This design was run with a modified .lib file in place of the original IHP SG13G2 PDK's. Gate delays, capacitances and power were changed (see the excerpt below), so these are not the results of the original IHP SG13G2. The PDK's .lef, .gds and wire RC files are unchanged.

**src/rtl/riscv_pkg.sv**
```systemverilog
// Shared widths, writeback FSM state type and load funct3 encodings.
package riscv_pkg;

    localparam int unsigned XLEN          = 32;
    localparam int unsigned RF_ADDR_WIDTH = 5;
    localparam int unsigned FUNCT3_W      = 3;

    typedef enum logic [1:0] {
        IDLE = 2'd0,
        REQ  = 2'd1,
        WAIT = 2'd2
    } wb_state_t;

    localparam logic [2:0] LB_F3  = 3'd0;
    localparam logic [2:0] LH_F3  = 3'd1;
    localparam logic [2:0] LW_F3  = 3'd2;
    localparam logic [2:0] LBU_F3 = 3'd4;
    localparam logic [2:0] LHU_F3 = 3'd5;

endpackage

```
**src/rtl/load_align.sv**
```systemverilog
// Load data extraction and extension, plus the illegal/misaligned check.
// Purely combinational; the error flag depends only on offset and funct3.
module load_align
    import riscv_pkg::*;
#(
    parameter int unsigned XLEN     = 32,
    parameter int unsigned FUNCT3_W = 3
) (
    input  logic [XLEN-1:0]     word_i,
    input  logic [1:0]          offset_i,
    input  logic [FUNCT3_W-1:0] funct3_i,
    output logic [XLEN-1:0]     data_o,
    output logic                err_o
);

    logic [7:0]  byte_sel;
    logic [15:0] half_sel;

    // Pick the addressed byte/halfword, then extend according to load type.
    always_comb begin
        byte_sel = word_i[{offset_i, 3'b000} +: 8];
        half_sel = word_i[{offset_i[1], 4'b0000} +: 16];
        data_o   = '0;
        err_o    = 1'b0;
        case (funct3_i)
            LB_F3: begin
                data_o = {{(XLEN-8){byte_sel[7]}}, byte_sel};
            end
            LH_F3: begin
                data_o = {{(XLEN-16){half_sel[15]}}, half_sel};
                err_o  = offset_i[0];
            end
            LW_F3: begin
                data_o = word_i;
                err_o  = |offset_i;
            end
            LBU_F3: begin
                data_o = {{(XLEN-8){1'b0}}, byte_sel};
            end
            LHU_F3: begin
                data_o = {{(XLEN-16){1'b0}}, half_sel};
                err_o  = offset_i[0];
            end
            default: begin
                err_o = 1'b1;
            end
        endcase
    end

endmodule

```
**src/rtl/writeback_unit.sv**
```systemverilog
// Final pipeline stage: writes ALU results directly and performs loads through a
// request/response data-memory port before writing the extended data back.
module writeback_unit
    import riscv_pkg::*;
#(
    parameter int unsigned XLEN          = 32,
    parameter int unsigned RF_ADDR_WIDTH = 5,
    parameter int unsigned FUNCT3_W      = 3
) (
    input  logic                     clk,
    input  logic                     rst,
    input  logic                     ex_valid,
    output logic                     ex_ready,
    input  logic [RF_ADDR_WIDTH-1:0] ex_rd,
    input  logic [XLEN-1:0]          ex_result,
    input  logic                     ex_is_load,
    input  logic [FUNCT3_W-1:0]      ex_funct3,
    output logic                     dmem_req_valid,
    input  logic                     dmem_req_ready,
    output logic [XLEN-1:0]          dmem_addr,
    input  logic                     dmem_rsp_valid,
    input  logic [XLEN-1:0]          dmem_rsp_data,
    output logic                     rf_we,
    output logic [RF_ADDR_WIDTH-1:0] rf_waddr,
    output logic [XLEN-1:0]          rf_wdata,
    output logic                     wb_pending,
    output logic [RF_ADDR_WIDTH-1:0] wb_pending_rd,
    output logic                     load_err
);

    wb_state_t                  state_q, state_d;
    logic [RF_ADDR_WIDTH-1:0]   rd_q, rd_d;
    logic [FUNCT3_W-1:0]        f3_q, f3_d;
    logic [1:0]                 off_q, off_d;
    logic [XLEN-1:0]            addr_q, addr_d;
    logic                       rf_we_q, rf_we_d;
    logic [RF_ADDR_WIDTH-1:0]   rf_waddr_q, rf_waddr_d;
    logic [XLEN-1:0]            rf_wdata_q, rf_wdata_d;
    logic                       load_err_q, load_err_d;

    logic                       accept;
    logic [1:0]                 off_sel;
    logic [FUNCT3_W-1:0]        f3_sel;
    logic [XLEN-1:0]            ext_data;
    logic                       align_err;

    // One aligner serves both uses: in IDLE it checks the incoming load, otherwise
    // it extends the response using the captured offset/funct3.
    always_comb begin
        off_sel = (state_q == IDLE) ? ex_result[1:0] : off_q;
        f3_sel  = (state_q == IDLE) ? ex_funct3 : f3_q;
    end

    load_align #(
        .XLEN     (XLEN),
        .FUNCT3_W (FUNCT3_W)
    ) u_load_align (
        .word_i   (dmem_rsp_data),
        .offset_i (off_sel),
        .funct3_i (f3_sel),
        .data_o   (ext_data),
        .err_o    (align_err)
    );

    assign accept = ex_valid && ex_ready;

    // Next-state and registered-output logic for the IDLE/REQ/WAIT sequence.
    always_comb begin
        state_d    = state_q;
        rd_d       = rd_q;
        f3_d       = f3_q;
        off_d      = off_q;
        addr_d     = addr_q;
        rf_we_d    = 1'b0;
        rf_waddr_d = rf_waddr_q;
        rf_wdata_d = rf_wdata_q;
        load_err_d = 1'b0;
        case (state_q)
            IDLE: begin
                if (accept) begin
                    if (!ex_is_load) begin
                        // rd=0 writes are dropped entirely
                        rf_we_d    = (ex_rd != '0);
                        rf_waddr_d = ex_rd;
                        rf_wdata_d = ex_result;
                    end else if (align_err) begin
                        load_err_d = 1'b1;
                    end else begin
                        rd_d    = ex_rd;
                        f3_d    = ex_funct3;
                        off_d   = ex_result[1:0];
                        addr_d  = {ex_result[XLEN-1:2], 2'b00};
                        state_d = REQ;
                    end
                end
            end
            REQ: begin
                if (dmem_req_ready) begin
                    state_d = WAIT;
                end
            end
            WAIT: begin
                if (dmem_rsp_valid) begin
                    rf_we_d    = (rd_q != '0);
                    rf_waddr_d = rd_q;
                    rf_wdata_d = ext_data;
                    state_d    = IDLE;
                end
            end
            default: begin
                state_d = IDLE;
            end
        endcase
    end

    // State registers; reset abandons any in-flight load.
    always_ff @(posedge clk or posedge rst) begin
        if (rst) begin
            state_q    <= IDLE;
            rd_q       <= '0;
            f3_q       <= '0;
            off_q      <= '0;
            addr_q     <= '0;
            rf_we_q    <= 1'b0;
            rf_waddr_q <= '0;
            rf_wdata_q <= '0;
            load_err_q <= 1'b0;
        end else begin
            state_q    <= state_d;
            rd_q       <= rd_d;
            f3_q       <= f3_d;
            off_q      <= off_d;
            addr_q     <= addr_d;
            rf_we_q    <= rf_we_d;
            rf_waddr_q <= rf_waddr_d;
            rf_wdata_q <= rf_wdata_d;
            load_err_q <= load_err_d;
        end
    end

    // Status and handshake outputs derived from the current state.
    always_comb begin
        ex_ready       = !rst && (state_q == IDLE);
        dmem_req_valid = (state_q == REQ);
        dmem_addr      = (state_q == REQ) ? addr_q : '0;
        wb_pending     = (state_q == REQ) || (state_q == WAIT);
        wb_pending_rd  = wb_pending ? rd_q : '0;
        rf_we          = rf_we_q;
        rf_waddr       = rf_waddr_q;
        rf_wdata       = rf_wdata_q;
        load_err       = load_err_q;
    end

endmodule
```
**config.mk**
```make
export PLATFORM = ihp-sg13g2
export DESIGN_NAME = writeback_unit
export DESIGN_NICKNAME = d
export VERILOG_FILES = /design/src/rtl/riscv_pkg.sv /design/src/rtl/load_align.sv /design/src/rtl/writeback_unit.sv
export SDC_FILE = /design/constraint.sdc
export NUM_CORES = 1
export LEC_CHECK = 0
export ABC_AREA = 1
export ABC_CLOCK_PERIOD_IN_PS = 5000
export BUFFER_PORTS_ARGS = -buffer_cell sg13g2_buf_4
export CAP_MARGIN = 10
export CORE_MARGIN = 30
export CORE_UTILIZATION = 58
export DETAILED_ROUTE_END_ITERATION = 8
export LIB_FILES = /design/modified/sg13g2_stdcell_typ_1p20V_25C.lib
export MAX_ROUTING_LAYER = Metal4
export PLACE_DENSITY = 0.92
export SETUP_SLACK_MARGIN = 0.5
export SYNTH_ARGS = -nofsm -noshare
export SYNTH_HDL_FRONTEND = slang
export SYNTH_HIERARCHICAL = 1
export SYNTH_SLANG_ARGS = --single-unit
```
**constraint.sdc**
```tcl
create_clock -name clk -period 5 [get_ports clk]
set_input_delay 0.75 -clock clk [delete_from_list [all_inputs] [get_ports clk]]
set_output_delay 0.75 -clock clk [all_outputs]
set_load 0.005 [all_outputs]
```
**ihp-sg13g2_excerpts/config.mk**
```make
# Excerpt of ihp-sg13g2/config.mk
# A value set with ?= is a default, which the design's own settings replace.
export DONT_USE_CELLS += \
sg13g2_lgcp_1 \
sg13g2_sighold \
sg13g2_slgcp_1 \
sg13g2_dfrbp_2
export IO_PLACER_V ?= Metal2
export IO_PLACER_H ?= Metal3
export MIN_ROUTING_LAYER    ?= Metal2
export MAX_ROUTING_LAYER    ?= Metal5
```
**ihp-sg13g2_excerpts/tech.lef**
```lef
# Excerpt of ihp-sg13g2/lef/sg13g2_tech.lef
LAYER Metal1
  TYPE ROUTING ;
  DIRECTION HORIZONTAL ;
  PITCH 0.42 ;
  WIDTH 0.16 ;
END Metal1
LAYER Metal2
  TYPE ROUTING ;
  DIRECTION VERTICAL ;
  PITCH 0.48 ;
  WIDTH 0.20 ;
END Metal2
LAYER Metal3
  TYPE ROUTING ;
  DIRECTION HORIZONTAL ;
  PITCH 0.42 ;
  WIDTH 0.20 ;
END Metal3
LAYER Metal4
  TYPE ROUTING ;
  DIRECTION VERTICAL ;
  PITCH 0.48 ;
  WIDTH 0.20 ;
END Metal4
LAYER Metal5
  TYPE ROUTING ;
  DIRECTION HORIZONTAL ;
  PITCH 0.42 ;
  WIDTH 0.20 ;
END Metal5
# Excerpt of ihp-sg13g2/lef/sg13g2_stdcell.lef
SITE CoreSite
  CLASS CORE ;
  SIZE 0.48 BY 3.78 ;
END CoreSite
```
**ihp-sg13g2_excerpts/setRC.tcl**
```tcl
# Excerpt of ihp-sg13g2/setRC.tcl
# Resistance in kohm and capacitance in pF, per um of wire. Final timing uses extracted values instead.
set_layer_rc -layer Metal2 -resistance 2.53519E-03 -capacitance 1.69121E-04
set_layer_rc -layer Metal3 -resistance 1.54329E-03 -capacitance 1.82832E-04
set_layer_rc -layer Metal4 -resistance 6.31424E-04 -capacitance 1.66454E-04
set_layer_rc -layer Metal5 -resistance 6.84051E-04 -capacitance 8.57431E-05
set_wire_rc -signal -resistance 2.07259E-03 -capacitance 1.73072E-04
set_wire_rc -clock -resistance 2.48603E-03 -capacitance 1.44812E-04
```
**ihp-sg13g2_excerpts/modified/cells.lib**
```liberty
/* modified .lib: these are not the original PDK's values */
/* Excerpt of the modified library that the flow read. It holds, for a selection of cell families,
   the type with the most total area after synthesis (run 1). It also covers part of the worst setup
   path after layout (run 1). Delay tables are given for some arcs of that path, cut to the rows and
   columns near its slews and loads. The other tables are samples, cut to their first index points.
   Everything else is left out. */
/* /design/modified/sg13g2_stdcell_typ_1p20V_25C.lib (modified) */
library (sg13g2_stdcell_typ_1p20V_25C) {
  delay_model : table_lookup;
  capacitive_load_unit (1,pf);
  leakage_power_unit : "1pW";
  time_unit : "1ns";
  voltage_unit : "1V";
  nom_voltage : 1.2;
  power_lut_template (POWER_7x7ds1) {
    variable_1 : input_transition_time;
    variable_2 : total_output_net_capacitance;
  }
  lu_table_template (TIMING_DELAY_7x7ds1) {
    variable_1 : input_net_transition;
    variable_2 : total_output_net_capacitance;
  }
  power_lut_template (passive_POWER_7x1ds1) {
    variable_1 : input_transition_time;
  }
  cell (sg13g2_buf_1) {
    area : 7.2576;
    pin (X) {
      direction : "output";
      function : "A";
      max_capacitance : 0.3;
      timing () {
        related_pin : "A";
        timing_sense : positive_unate;
        timing_type : combinational;
        cell_fall (TIMING_DELAY_7x7ds1) {
          index_1 ("0.174, 0.3294, 0.6408");
          index_2 ("0.0234, 0.039, 0.0648");
          values ( \
            "0.284427, 0.345428, 0.44564", \
            "0.338585, 0.39942, 0.499744", \
            "0.412853, 0.47375, 0.573835" \
          );
        }
      }
    }
    pin (A) {
      direction : "input";
      capacitance : 0.00330455;
    }
  }
  cell (sg13g2_buf_4) {
    area : 14.5152;
    pin (X) {
      direction : "output";
      function : "A";
      max_capacitance : 1.2;
      timing () {
        related_pin : "A";
        timing_sense : positive_unate;
        timing_type : combinational;
        cell_rise (TIMING_DELAY_7x7ds1) {
          index_1 ("0.0966, 0.174");
          index_2 ("0.001, 0.0936, 0.156");
          values ( \
            "0.195858, 0.329476, 0.405676", \
            "0.2472, 0.385121, 0.461027" \
          );
        }
      }
    }
    pin (A) {
      direction : "input";
      capacitance : 0.00540514;
    }
  }
  cell (sg13g2_buf_8) {
    area : 23.5872;
    cell_leakage_power : 380.98;
    pin (X) {
      direction : "output";
      function : "A";
      max_capacitance : 2.4;
    }
    pin (A) {
      direction : "input";
      capacitance : 0.012506;
    }
  }
  cell (sg13g2_dfrbpq_1) {
    area : 48.9888;
    cell_leakage_power : 321.625;
    pin (Q) {
      direction : "output";
      function : "IQ";
      max_capacitance : 0.3;
      timing () {
        related_pin : "CLK";
        timing_sense : non_unate;
        timing_type : rising_edge;
        cell_rise (TIMING_DELAY_7x7ds1) {
          index_1 ("0.0186, 0.0966");
          index_2 ("0.0234, 0.039");
          values ( \
            "0.33455, 0.399957", \
            "0.39215, 0.457732" \
          );
        }
      }
    }
    pin (CLK) {
      direction : "input";
      capacitance : 0.00290816;
      internal_power () {
        rise_power (passive_POWER_7x1ds1) {
          index_1 ("0.0186, 0.0966, 0.174");
          values ( \
            "0.0154655, 0.0149247, 0.0149617" \
          );
        }
      }
    }
    pin (D) {
      direction : "input";
      capacitance : 0.0014906;
    }
    pin (RESET_B) {
      direction : "input";
      capacitance : 0.00534099;
    }
    ff (IQ,IQN) {
      clear : "RESET_B'";
      clocked_on : "CLK";
      next_state : "D";
    }
  }
  cell (sg13g2_inv_1) {
    area : 5.4432;
    cell_leakage_power : 33.3917;
    pin (Y) {
      direction : "output";
      function : "!(A)";
      max_capacitance : 0.3;
    }
    pin (A) {
      direction : "input";
      capacitance : 0.00364166;
    }
  }
  cell (sg13g2_inv_2) {
    area : 7.2576;
    pin (Y) {
      direction : "output";
      function : "!(A)";
      max_capacitance : 0.6;
      timing () {
        related_pin : "A";
        timing_sense : negative_unate;
        timing_type : combinational;
        cell_fall (TIMING_DELAY_7x7ds1) {
          index_1 ("0.3294, 0.6408");
          index_2 ("0.001, 0.0468, 0.078, 0.1296");
          values ( \
            "0.0701126, 0.262439, 0.336717, 0.437405", \
            "0.0894353, 0.359814, 0.460701, 0.594052" \
          );
        }
      }
    }
    pin (A) {
      direction : "input";
      capacitance : 0.0072071;
    }
  }
  cell (sg13g2_mux2_1) {
    area : 18.144;
    cell_leakage_power : 162.584;
    pin (X) {
      direction : "output";
      function : "(!S*A0)+(S*A1)";
      max_capacitance : 0.3;
      timing () {
        related_pin : "A0";
        timing_sense : positive_unate;
        timing_type : combinational;
        cell_rise (TIMING_DELAY_7x7ds1) {
          index_1 ("0.0186, 0.0966");
          index_2 ("0.001, 0.0234, 0.039");
          values ( \
            "0.126753, 0.240055, 0.311273", \
            "0.18373, 0.297566, 0.368939" \
          );
        }
      }
    }
    pin (A0) {
      direction : "input";
      capacitance : 0.00325324;
    }
    pin (A1) {
      direction : "input";
      capacitance : 0.00337499;
    }
    pin (S) {
      direction : "input";
      capacitance : 0.00590886;
    }
  }
  cell (sg13g2_nand2_1) {
    area : 7.2576;
    cell_leakage_power : 56.0595;
    pin (Y) {
      direction : "output";
      function : "!(A*B)";
      max_capacitance : 0.3;
      timing () {
        related_pin : "A";
        timing_sense : negative_unate;
        timing_type : combinational;
        cell_rise (TIMING_DELAY_7x7ds1) {
          index_1 ("0.0186, 0.0966");
          index_2 ("0.001, 0.0234");
          values ( \
            "0.0308965, 0.11813", \
            "0.0594396, 0.176138" \
          );
        }
      }
      internal_power () {
        related_pin : "B";
        rise_power (POWER_7x7ds1) {
          index_1 ("0.0186, 0.0966, 0.174");
          index_2 ("0.001, 0.0234");
          values ( \
            "0.00289641, 0.00311548", \
            "0.00266989, 0.00291335", \
            "0.00284264, 0.00282178" \
          );
        }
      }
    }
    pin (A) {
      direction : "input";
      capacitance : 0.00300137;
    }
    pin (B) {
      direction : "input";
      capacitance : 0.00309724;
    }
  }
  cell (sg13g2_nor2_1) {
    area : 7.2576;
    cell_leakage_power : 35.6571;
    pin (Y) {
      direction : "output";
      function : "!(A+B)";
      max_capacitance : 0.3;
      timing () {
        related_pin : "B";
        timing_sense : negative_unate;
        timing_type : combinational;
        cell_rise (TIMING_DELAY_7x7ds1) {
          index_1 ("0.0186, 0.0966, 0.174, 0.3294, 0.6408");
          index_2 ("0.001, 0.0234, 0.039");
          values ( \
            "0.0382792, 0.181315, 0.278615", \
            "0.0629838, 0.219443, 0.316851", \
            "0.0763281, 0.255365, 0.354163", \
            "0.0945395, 0.318455, 0.427468", \
            "0.119057, 0.413272, 0.548009" \
          );
        }
      }
      internal_power () {
        related_pin : "B";
        rise_power (POWER_7x7ds1) {
          index_1 ("0.0186, 0.0966, 0.174");
          index_2 ("0.001, 0.0234, 0.039");
          values ( \
            "0.00249055, 0.00295639, 0.00295918", \
            "0.00239755, 0.00267397, 0.00271358", \
            "0.00256935, 0.00264931, 0.00267054" \
          );
        }
      }
    }
    pin (A) {
      direction : "input";
      capacitance : 0.00443939;
    }
    pin (B) {
      direction : "input";
      capacitance : 0.00426183;
    }
  }
  cell (sg13g2_o21ai_1) {
    area : 9.072;
    cell_leakage_power : 93.7136;
    pin (Y) {
      direction : "output";
      function : "!((A1+A2)*B1)";
      max_capacitance : 0.3;
      timing () {
        related_pin : "A1";
        timing_sense : negative_unate;
        timing_type : combinational;
        cell_rise (TIMING_DELAY_7x7ds1) {
          index_1 ("0.0186, 0.0966, 0.174");
          index_2 ("0.001, 0.0234");
          values ( \
            "0.0681783, 0.2281", \
            "0.0972553, 0.261153", \
            "0.116162, 0.28944" \
          );
        }
      }
    }
    pin (A1) {
      direction : "input";
      capacitance : 0.00451788;
    }
    pin (A2) {
      direction : "input";
      capacitance : 0.0044764;
    }
    pin (B1) {
      direction : "input";
      capacitance : 0.0043009;
    }
  }
  cell (sg13g2_or2_1) {
    area : 9.072;
    cell_leakage_power : 72.3838;
    pin (X) {
      direction : "output";
      function : "(A+B)";
      max_capacitance : 0.3;
      timing () {
        related_pin : "A";
        timing_sense : positive_unate;
        timing_type : combinational;
        cell_rise (TIMING_DELAY_7x7ds1) {
          index_1 ("0.0186, 0.0966");
          index_2 ("0.001, 0.0234, 0.039");
          values ( \
            "0.059185, 0.128458, 0.174063", \
            "0.0982069, 0.168029, 0.21369" \
          );
        }
      }
    }
    pin (A) {
      direction : "input";
      capacitance : 0.00345625;
    }
    pin (B) {
      direction : "input";
      capacitance : 0.00321597;
    }
  }
  cell (sg13g2_tielo) {
    area : 7.2576;
    cell_leakage_power : 25.4531;
    pin (L_LO) {
      direction : "output";
      function : "0";
    }
  }
}
```
Results with the modified .lib:
[The excerpt's cells in the synthesized netlist (run 1)]
Instances and area
  dfrbpq_1: count 81, area of all instances 3968.1 µm²
  nor2_1: count 192, area of all instances 1393.5 µm²
  nand2_1: count 96, area of all instances 696.7 µm²
  o21ai_1: count 59, area of all instances 535.2 µm²
  buf_8: count 21, area of all instances 495.3 µm²
  inv_1: count 54, area of all instances 293.9 µm²
  mux2_1: count 7, area of all instances 127.0 µm²
  buf_4: count 7, area of all instances 101.6 µm²
  buf_1: count 9, area of all instances 65.3 µm²
  inv_2: count 4, area of all instances 29.0 µm²
  or2_1: count 1, area of all instances 9.1 µm²
  tielo: count 1, area of all instances 7.3 µm²
  types not in the excerpt (9): count 155, area of all instances 1447.9 µm²
  all cells: count 687, area of all instances 9170.0 µm²

[Slew, load and delay along the final worst setup path (run 1)]
Extracted parasitics: loads include the wires, and delays are computed at the effective capacitance, not at the whole load.
Launch
  path type: flip-flop to output port
  clock arrival at the launching flip-flop: 0.7466 ns
Arcs
  dfrbpq_1: pins CLK to Q, edge in and out rise to rise, wire delay to the input 0.0000 ns, slew at the input 0.0800 ns, load 0.0279 pF, arc delay 0.3987 ns, arrival at the output 1.1452 ns
  buf_1: pins A to X, edge in and out rise to rise, wire delay to the input 0.0002 ns, slew at the input 0.1795 ns, load 0.0505 pF, arc delay 0.4305 ns, arrival at the output 1.5760 ns
  inv_1: pins A to Y, edge in and out rise to fall, wire delay to the input 0.0003 ns, slew at the input 0.3664 ns, load 0.0103 pF, arc delay 0.1647 ns, arrival at the output 1.7409 ns
  nor2_1: pins B to Y, edge in and out fall to rise, wire delay to the input 0.0000 ns, slew at the input 0.1251 ns, load 0.0358 pF, arc delay 0.3100 ns, arrival at the output 2.0510 ns
  inv_2: pins A to Y, edge in and out rise to fall, wire delay to the input 0.0003 ns, slew at the input 0.3330 ns, load 0.0536 pF, arc delay 0.2792 ns, arrival at the output 2.3305 ns
  buf_1: pins A to X, edge in and out fall to fall, wire delay to the input 0.0012 ns, slew at the input 0.1979 ns, load 0.0365 pF, arc delay 0.3438 ns, arrival at the output 2.6756 ns
  buf_1: pins A to X, edge in and out fall to fall, wire delay to the input 0.0005 ns, slew at the input 0.2080 ns, load 0.0465 pF, arc delay 0.3858 ns, arrival at the output 3.0618 ns
  nor2_1: pins B to Y, edge in and out fall to rise, wire delay to the input 0.0011 ns, slew at the input 0.2602 ns, load 0.0101 pF, arc delay 0.1691 ns, arrival at the output 3.2321 ns
  buf_4: pins A to X, edge in and out rise to rise, wire delay to the input 0.0002 ns, slew at the input 0.1451 ns, load 0.0096 pF, arc delay 0.2407 ns, arrival at the output 3.4730 ns
At the end point
  arrival time: 3.4732 ns
  required time: 4.2500 ns
  slack: 0.7768 ns

Results with the modified .lib:
==> flow_summary.json, run 1 <==
{
  "finalSetupTns_ps": 0,
  "drt_iter0_markers": 262,
  "cp-start-kind": "flip-flop",
  "finalClockSkew_ps": 6.90,
  "die_x_um": 186,
  "crit_required_ps": 4250,
  "setup_viol": 0,
  "timing_worst_setup_path_type": "reg -> out",
  "p_per_area_mw_per_mm2": 357,
  "antenna_found_initial": 0,
  "drv_cap": 0,
  "synth_cell_types": 21,
  "placed_area_mm2": 0.0112,
  "die-area_mm2": 0.0345,
  "grt-ovfl-total": 0,
  "yosysSeqAreaShare": 0.433,
  "grt_pass1_vias": 5141,
  "post-cts-setup-buffer-count": 0,
  "dr.pass1.iters": 4,
  "cts.clk_slew.worst_paths_ps": 80,
  "wirelength_mm": 24.3,
  "diodes": 0,
  "fin_util": 0.748,
  "dp_cells": 869,
  "numCtsBuffers": 17,
  "synth_area_per_cell_um2": 13.3,
  "endpoint_kind": "primary output",
  "cts_tree": "built",
  "synth_cells": 687,
  "ys_warn_count": 4,
  "die_h_um": 186,
  "nets": 966,
  "layout_common_cells": "nor2_1, buf_4, nand2_1",
  "cp.arrival_ps": 3470,
  "cts_num_sinks": 81,
  "reg2regPathDepth": 17,
  "taps": 0,
  "hold_depth": 3,
  "io_buffers": 154,
  "p_leak_nw": 173,
  "drive_above_1_share": 0.216,
  "ios": 157,
  "rsz0062_at_grt": "false",
  "groute.usage.overall": 0.130,
  "vias_per_cell": 5.88,
  "routedWlPerCell_um": 26.9,
  "holdWs_ps": 258,
  "fmax_ghz": 0.237,
  "status": "finished with violations",
  "worstPathMaxFanout": 8,
  "fin_area_mm2": 0.0117,
  "dp_hpwl_mm": 20.2,
  "hp-class": "in -> reg",
  "report.final.hold_viol_count": 0,
  "final_common_cell": "nor2_1",
  "detail-route-antenna-nets": 0,
  "slew_violations": 0,
  "drc": 0,
  "area_delta_synth_final_pct": 27.5,
  "place_ws_ps": 1550,
  "relSlewSlack": 0.788,
  "min_period_over_period": 0.845,
  "vias": 5298,
  "cts_buffer_depth": 2,
  "clk_latency_ps": 750,
  "violations": "max-fanout violations",
  "htree_levels": 4,
  "instances_no_fill": 901,
  "ir_drop_v": 0.00597,
  "initial_utilization": 0.587,
  "fin_crit_ps": 4220,
  "setup_ws_ps": 777,
  "hold_buffers": 0,
  "gp_congestion": 0.711,
  "drv_fanout": 1,
  "synth_seq_cells": 81,
  "grt_max_degree": 17,
  "power.total_mw": 4.18,
  "synth_area_mm2": 0.00917,
  "cts-root-buf": "buf_4",
  "core_area_mm2": 0.0156,
  "tightest_slew_ps": 531,
  "fp-row-count": 33,
  "grt_pass1_wl_mm": 36.1
}
==> Yosys cell counts <==
master / count / area (µm²)
nand2_2: 7 / 76.2
nor3_1: 76 / 689
nand2_1: 96 / 697
nor2b_2: 1 / 12.7
dfrbpq_1: 81 / 3970
inv_2: 4 / 29.0
nand2b_1: 3 / 27.2
buf_2: 13 / 118
buf_8: 21 / 495
buf_4: 7 / 102
nor3_2: 1 / 16.3
buf_1: 9 / 65.3
nor4_1: 1 / 10.9
tielo: 1 / 7.26
nor2_1: 192 / 1390
mux2_1: 7 / 127
o21ai_1: 59 / 535
or2_1: 1 / 9.07
inv_1: 54 / 294
nand3_1: 44 / 399
nor2_2: 9 / 98.0
==> final timing paths <==
kind | from | endpoint | slack (ps)
worst max-delay path | state_q[0] | dmem_addr[8] | 780
worst min-delay path | ex_result[30] | addr_q[30] | 260
worst max register to register | state_q[1] | addr_q[12] | 1480
worst min register to register | addr_q[7] | addr_q[7] | 480
max in group asynchronous | rst | addr_q[26] | 2960
min in group asynchronous | rst | rf_wdata[31] | 560
==> kinds of logic after synthesis <==
logic type | synth area share
simple gates | 0.374
flops | 0.433
mux | 0.0139
buf+inv | 0.120
other cells | 0.000791
compound gates | 0.0584
==> per-layer routing <==
| layer | wire length, µm | GRT usage | share of wire | vias up |
|---|---|---|---|---|
| Metal5 | 0 | - | 0 | - |
| Metal4 | 1220 | 0.00337 | 0.050 | 0 |
| Metal3 | 10200 | 0.136 | 0.42 | 198 |
| Metal2 | 12900 | 0.247 | 0.53 | 2439 |
| Metal1 | - | - | - | 2661 |
==> flip-flops by register name, indices dropped and copies added, names as in the netlist <==
register,flops
rf_wdata,32
addr_q,30
rd_q,5
rf_waddr,5
f3_q,3
off_q,2
state_q,2
load_err,1
rf_we,1
==> layout make-up <==
type / count / area, µm²
Fill cell: 695 / 3930
Timing Repair Buffer: 231 / 2800
Tie cell: 2 / 14.5
Clock buffer: 32 / 501
Sequential cell: 81 / 3970
Inverter: 58 / 325
Multi-Input combinational cell: 497 / 4090
==> critical path: stages (launching register included) <==
cell	delay, ps
dfrbpq_1	400
buf_1	430
inv_1	160
nor2_1	310
inv_2	280
buf_1	340
buf_1	390
nor2_1	170
buf_4	240
==> power by group <==
| part | total (mW) | internal, mW | switching [mW] |
|---|---|---|---|
| registers | 1.91 | 1.80 | 0.112 |
| clock network | 0.645 | 0.435 | 0.210 |
| logic | 1.62 | 0.784 | 0.840 |
==> repair_timing <==
action                                 CTS  global route
resized for setup                        0             1
setup endpoints to repair                0             8
endpoints found under the hold margin    0             0
(Power assumes the default switching activity.)
==> inputs of run 2 (changes only) <==
ABC_CLOCK_PERIOD_IN_PS = 4100   (was 5000)
CORE_UTILIZATION = 54   (was 58)
PLACE_DENSITY = 0.86   (was 0.92)
clock period = 4.1 ns   (was 5 ns; I/O delays follow)
Results with the modified .lib:
==> run 2 against run 1 <==
The flow still finishes with violations (max-fanout violations). Critical path depth increased by 3. First-iteration DRC count increased by 20%. Sequential share of layout area decreased by 0.23 points. Routed wire length increased by 2.6%. Worst setup slack got worse by 37 ps. Clock skew increased by 2.3 ps. Hold slack got worse by 150 ps. Combinational power increased by 23%. Clock power increased by 22%. Critical path type is now reg -> reg. Critical endpoint is now rf_wdata[3].
==> flow_summary.json, run 2 (synthesis gave the netlist of run 1 again) <==
{
  "rr_startpoint": "state_q[1]",
  "r2r-end": "rf_wdata[3]",
  "rsz0062_at_grt": "false",
  "reg2regPathDepth": 11,
  "grt-ovfl-total": 0,
  "clk_latency_ps": 760,
  "fp-row-count": 34,
  "min_period_over_period": 0.820,
  "area_delta_synth_final_pct": 28.4,
  "p_per_area_mw_per_mm2": 435,
  "holdCritStartpoint": "ex_result[19]",
  "grt_pass1_vias": 5226,
  "ff2ff_setup_slack_ps": 740,
  "antenna_found_initial": 0,
  "hold_end": "addr_q[19]",
  "cts-root-buf": "buf_4",
  "finalSetupTns_ps": 0,
  "grt_max_degree": 17,
  "drive_above_1_share": 0.220,
  "status": "finished with violations",
  "power.total_mw": 5.12,
  "hold_depth": 3,
  "cts_tree": "built",
  "die_x_um": 190,
  "holdWs_ps": 109,
  "tightest_slew_ps": 469,
  "slew_violations": 0,
  "cts.clk_slew.worst_paths_ps": 80,
  "hp-class": "in -> reg",
  "violations": "max-fanout violations",
  "groute.usage.overall": 0.126,
  "core_area_mm2": 0.0167,
  "htree_levels": 4,
  "diodes": 0,
  "ir_drop_v": 0.0170,
  "crit_required_ps": 4690,
  "cts_buffer_depth": 2,
  "detail-route-antenna-nets": 0,
  "drt_iter0_markers": 314,
  "fin_crit_ps": 3360,
  "grt_pass1_wl_mm": 36.9,
  "finalClockSkew_ps": 9.19,
  "largest_register_ffs": 32,
  "report.final.hold_viol_count": 0,
  "instances_no_fill": 910,
  "dr.pass1.iters": 4,
  "final_common_cell": "nor2_1",
  "numCtsBuffers": 17,
  "die_h_um": 190,
  "cts_num_sinks": 81,
  "routedWlPerCell_um": 27.3,
  "fmax_ghz": 0.298,
  "drv_cap": 0,
  "ios": 157,
  "p_leak_nw": 194,
  "dp_hpwl_mm": 20.4,
  "nets": 975,
  "relSlewSlack": 0.813,
  "cp-start-kind": "flip-flop",
  "endpoint_kind": "flip-flop",
  "die-area_mm2": 0.0362,
  "cp.arrival_ps": 3950,
  "layout_common_cells": "nor2_1, buf_4, nand2_1, buf_1, dfrbpq_1",
  "setup_viol": 0,
  "drc": 0,
  "wirelength_mm": 24.9,
  "gp_congestion": 0.732,
  "vias_per_cell": 5.76,
  "vias": 5238,
  "taps": 0,
  "drv_fanout": 1,
  "dp_cells": 876,
  "timing_worst_setup_path_type": "reg -> reg",
  "worstPathMaxFanout": 8,
  "initial_utilization": 0.551,
  "io_buffers": 154
}
[run 2: cell types whose count changed in the layout (fill, tap and decap cells not counted), sizes merged]
| cell | before | now |
|---|---|---|
| buf | 263 | 272 |
[run 2: worst max-delay path by stage]
stage / slack [ps] / cells past startpoint / endpoint / from
2_1_floorplan: 1100 / 1 / addr_q[10] / rst
3_5_place_dp: 780 / 12 / rf_wdata[11] / ex_result[1]
4_1_cts: 520 / 7 / dmem_addr[23] / state_q[0]
3_3_place_gp: 910 / 12 / rf_wdata[3] / ex_result[1]
6_report: 740 / 11 / rf_wdata[3] / state_q[1]
5_1_grt: 540 / 7 / dmem_addr[23] / state_q[0]
[run 2: per-stage QoR]
stage               cell area, µm²   util  setup WS (ps)
finish                       11800  0.707            740
detailed placement           11200  0.675            781
global route                 11800  0.707            540
CTS                          11800  0.706            521
floorplan                     9180      -           1100
global placement             11200  0.675            914
[run 2: layout make-up]
type / instances / area (µm²)
Fill cell: 818 / 4880
Inverter: 58 / 328
Multi-Input combinational cell: 497 / 4100
Clock buffer: 32 / 501
Timing Repair Buffer: 240 / 2870
Tie cell: 2 / 14.5
Sequential cell: 81 / 3970
[run 2: report_power, final]
group	total (mW)	switching (mW)	internal [mW]
combinational	2.00	1.03	0.971
clock	0.789	0.257	0.531
sequential	2.33	0.136	2.19
[run 2: per-layer routing]
layer / GRT usage / wire length (µm) / up-vias
Metal2: 0.230 / 12900 / 2380
Metal5: - / 0 / -
Metal4: 0.00257 / 1140 / 0
Metal1: - / - / 2667
Metal3: 0.141 / 10800 / 191
[run 2: worst max-delay path: stages (launching register included)]
cell      delay [ps]
dfrbpq_1         460
nor2_2           190
o21ai_1          420
buf_1            510
buf_1            470
mux2_1           410
nand2_1           90
nand3_1          180
nor3_1           170
nor2_1            90
nor3_1           130
nor2_1            70
[run 2: what timing repair did]
item	CTS	global route
endpoints found under the setup margin	26	29
cloned	0	0
hold buffers	0	0
setup buffers	0	2
gates resized for setup	3	4
==> inputs of run 3 (changes only) <==
ABC_AREA = 0   (was 1)
ABC_CLOCK_PERIOD_IN_PS = 3110   (was 4100)
CORE_UTILIZATION = 53   (was 54)
PLACE_DENSITY = 0.87   (was 0.86)
clock period = 3.11 ns   (was 4.1 ns; I/O delays follow)
Results with the modified .lib:
==> run 3 against run 2 <==
The flow still finishes with violations (max-fanout violations). Count of clock-buffer cells in the layout did not move. Sequential power rose by 33%. Cell count fell by 19%. Total power rose by 16%. Flip-flop and latch count did not move. Routed wire length rose by 2.1%. Fmax rose by 16%. Combinational power fell by 10%. Register-to-register slack got worse by 530 ps. Die area fell by 6.0%. Sequential share of layout area fell by 1.3 points. Hold slack got worse by 75 ps. Critical path type unchanged. Critical endpoint is now rf_wdata[24]. Largest cell class is now flip-flops and latches. Largest power group unchanged.
==> flow_summary.json, run 3 <==
{
  "die_x_um": 185,
  "tightest_slew_ps": 455,
  "dp_hpwl_mm": 18.8,
  "nets": 804,
  "routedWlPerCell_um": 34.4,
  "cp_slowest_cell": "mux2_2",
  "grt_pass1_vias": 4513,
  "synth_common_cells": "dfrbpq_1, nor2_1, mux2_1",
  "synth_most_common_cell": "dfrbpq_1",
  "p_per_area_mw_per_mm2": 485,
  "cp_num_buf_inv": 2,
  "crit_required_ps": 3570,
  "setup_viol": 0,
  "nFillCells": 492,
  "fin_crit_ps": 2900,
  "core_area_mm2": 0.0150,
  "ys_top_cells_by_area": "dfrbpq_1, mux2_1, nor2_1",
  "cts_tree": "built",
  "endpoint_kind": "flip-flop",
  "violations": "max-fanout violations",
  "initial_utilization": 0.549,
  "taps": 0,
  "largest_register_ffs": 32,
  "rsz0062_at_grt": "true",
  "die-area_mm2": 0.0340,
  "fmax_ghz": 0.345,
  "synth_area_per_cell_um2": 17.4,
  "hold_depth": 2,
  "p_leak_nw": 166,
  "fp-row-count": 32,
  "finalClockSkew_ps": 20.4,
  "cp-start-kind": "flip-flop",
  "grt-ovfl-total": 0,
  "grt_pass1_wl_mm": 34.2,
  "fin_util": 0.820,
  "wl_metal2_mm": 13.6,
  "finalSetupTns_ps": 0,
  "cts-root-buf": "buf_4",
  "cts.clk_slew.worst_paths_ps": 90,
  "synth_cells": 472,
  "cp_num_cells": 10,
  "synth_seq_cells": 81,
  "cts_num_sinks": 81,
  "synth_area_mm2": 0.00822,
  "wl_metal3_mm": 9.89,
  "ir_drop_v": 0.0111,
  "wirelength_mm": 25.4,
  "hp-class": "in -> reg",
  "vias": 4749,
  "area_delta_synth_final_pct": 49.4,
  "detail-route-antenna-nets": 0,
  "synth_top_area_frac": 0.483,
  "antenna_found_initial": 0,
  "worstPathMaxFanout": 5,
  "worstPathCellList": "nor2_2 > mux2_2 > mux2_1 > nor2b_2 > buf_1 > o21ai_1 > buf_2 > a21oi_2 > nor2_1 > a221oi_1",
  "slew_violations": 0,
  "synth_cell_types": 28,
  "htree_levels": 4,
  "final_common_cell": "buf_4",
  "dr.pass1.iters": 6,
  "groute.usage.overall": 0.126,
  "netlist.top_cell.by_area": "dfrbpq_1",
  "drv_fanout": 1,
  "cp.arrival_ps": 3360,
  "layout_common_cells": "buf_4, dfrbpq_1, buf_1",
  "drc": 0,
  "grt_max_degree": 17,
  "io_buffers": 154,
  "diodes": 0,
  "drive_above_1_share": 0.332,
  "clk_latency_ps": 770,
  "ys_warn_count": 4,
  "reg2regPathDepth": 10,
  "numCtsBuffers": 17,
  "metal4_length_mm": 1.89,
  "min_period_over_period": 0.932,
  "drv_cap": 0,
  "gp_congestion": 0.696,
  "max_stage_delay_ps": 440,
  "timing_worst_setup_path_type": "reg -> reg",
  "drt_iter0_markers": 327,
  "relSlewSlack": 0.818,
  "ios": 157,
  "yosysSeqAreaShare": 0.483,
  "report.final.hold_viol_count": 0,
  "synth_ff_type": "dfrbpq_1",
  "vias_per_cell": 6.43,
  "cts_buffer_depth": 2,
  "cp_top_family": "multiplexers",
  "status": "finished with violations",
  "die_h_um": 185
}
[run 3: cell types whose count changed after synthesis, sizes merged, moves of 2 or more]
cell	before	now
mux2	7	54
nor2b	1	42
nand3b	0	2
inv	58	14
a21oi	0	18
nor3	77	4
o21ai	59	12
nor2	201	79
a22oi	0	18
buf	50	38
and2	0	36
a221oi	0	37
nand2	103	26
nand3	44	0
[run 3: cell type report]
class	count	area, µm²	share of cell area
clock buffer	32	501	0.0408
inverter	14	83.5	0.00680
tie	2	14.5	0.00118
sequential	81	3970	0.323
multi-input combinational	338	3790	0.309
timing repair buffer	272	3910	0.319
[run 3: power breakdown]
part | internal [mW] | switching [mW]
clock network | 0.702 | 0.343
logic | 1.18 | 0.624
registers | 2.87 | 0.242
[run 3: kinds of logic after synthesis]
logic type             after synthesis  share of synthesized area
DFF                                 81                      0.483
and+or+nand+nor                    198                      0.199
muxes                               54                      0.119
buffers and inverters               52                     0.0678
other                                1                   0.000883
AOI/OAI and AO/OA                   86                      0.130
[run 3: metal layers]
metal | track usage | share of wire | vias up
Metal1 | - | - | 2230
Metal2 | 0.243 | 0.54 | 2241
Metal3 | 0.131 | 0.39 | 278
Metal4 | 0.00273 | 0.075 | 0
Metal5 | - | 0 | -
[run 3: per-stage QoR]
step | hold slack, ps | cells | power [mW] | area (µm²) | setup WS (ps)
after global placement | 501 | 662 | 4.61 | 10600 | 297
after detailed placement | 509 | 662 | 4.68 | 10600 | 143
after CTS | 7.42 | 707 | 5.81 | 11500 | 334
after floorplan | 474 | 473 | 3.87 | 8250 | 504
final | 33.7 | 739 | 5.96 | 12300 | 212
after global routing | -1.06 | 739 | 6.15 | 12300 | 50.2
[run 3: final timing paths]
path / from / slack, ps / end
setup / recovery: state_q[0] / 210 / rf_wdata[24]
hold / removal: ex_result[11] / 30 / addr_q[11]
setup reg to reg: state_q[0] / 210 / rf_wdata[24]
hold reg to reg: addr_q[19] / 540 / addr_q[19]
max in group asynchronous: rst / 1810 / rf_wdata[19]
min in group asynchronous: rst / 200 / addr_q[24]
[run 3: repair_timing]
item	4_1_cts	5_1_grt
pin swaps	24	16
endpoints found under the setup margin	102	106
hold endpoints to repair	3	23
gates resized for setup	50	38
setup buffers	10	9
hold buffers	3	23
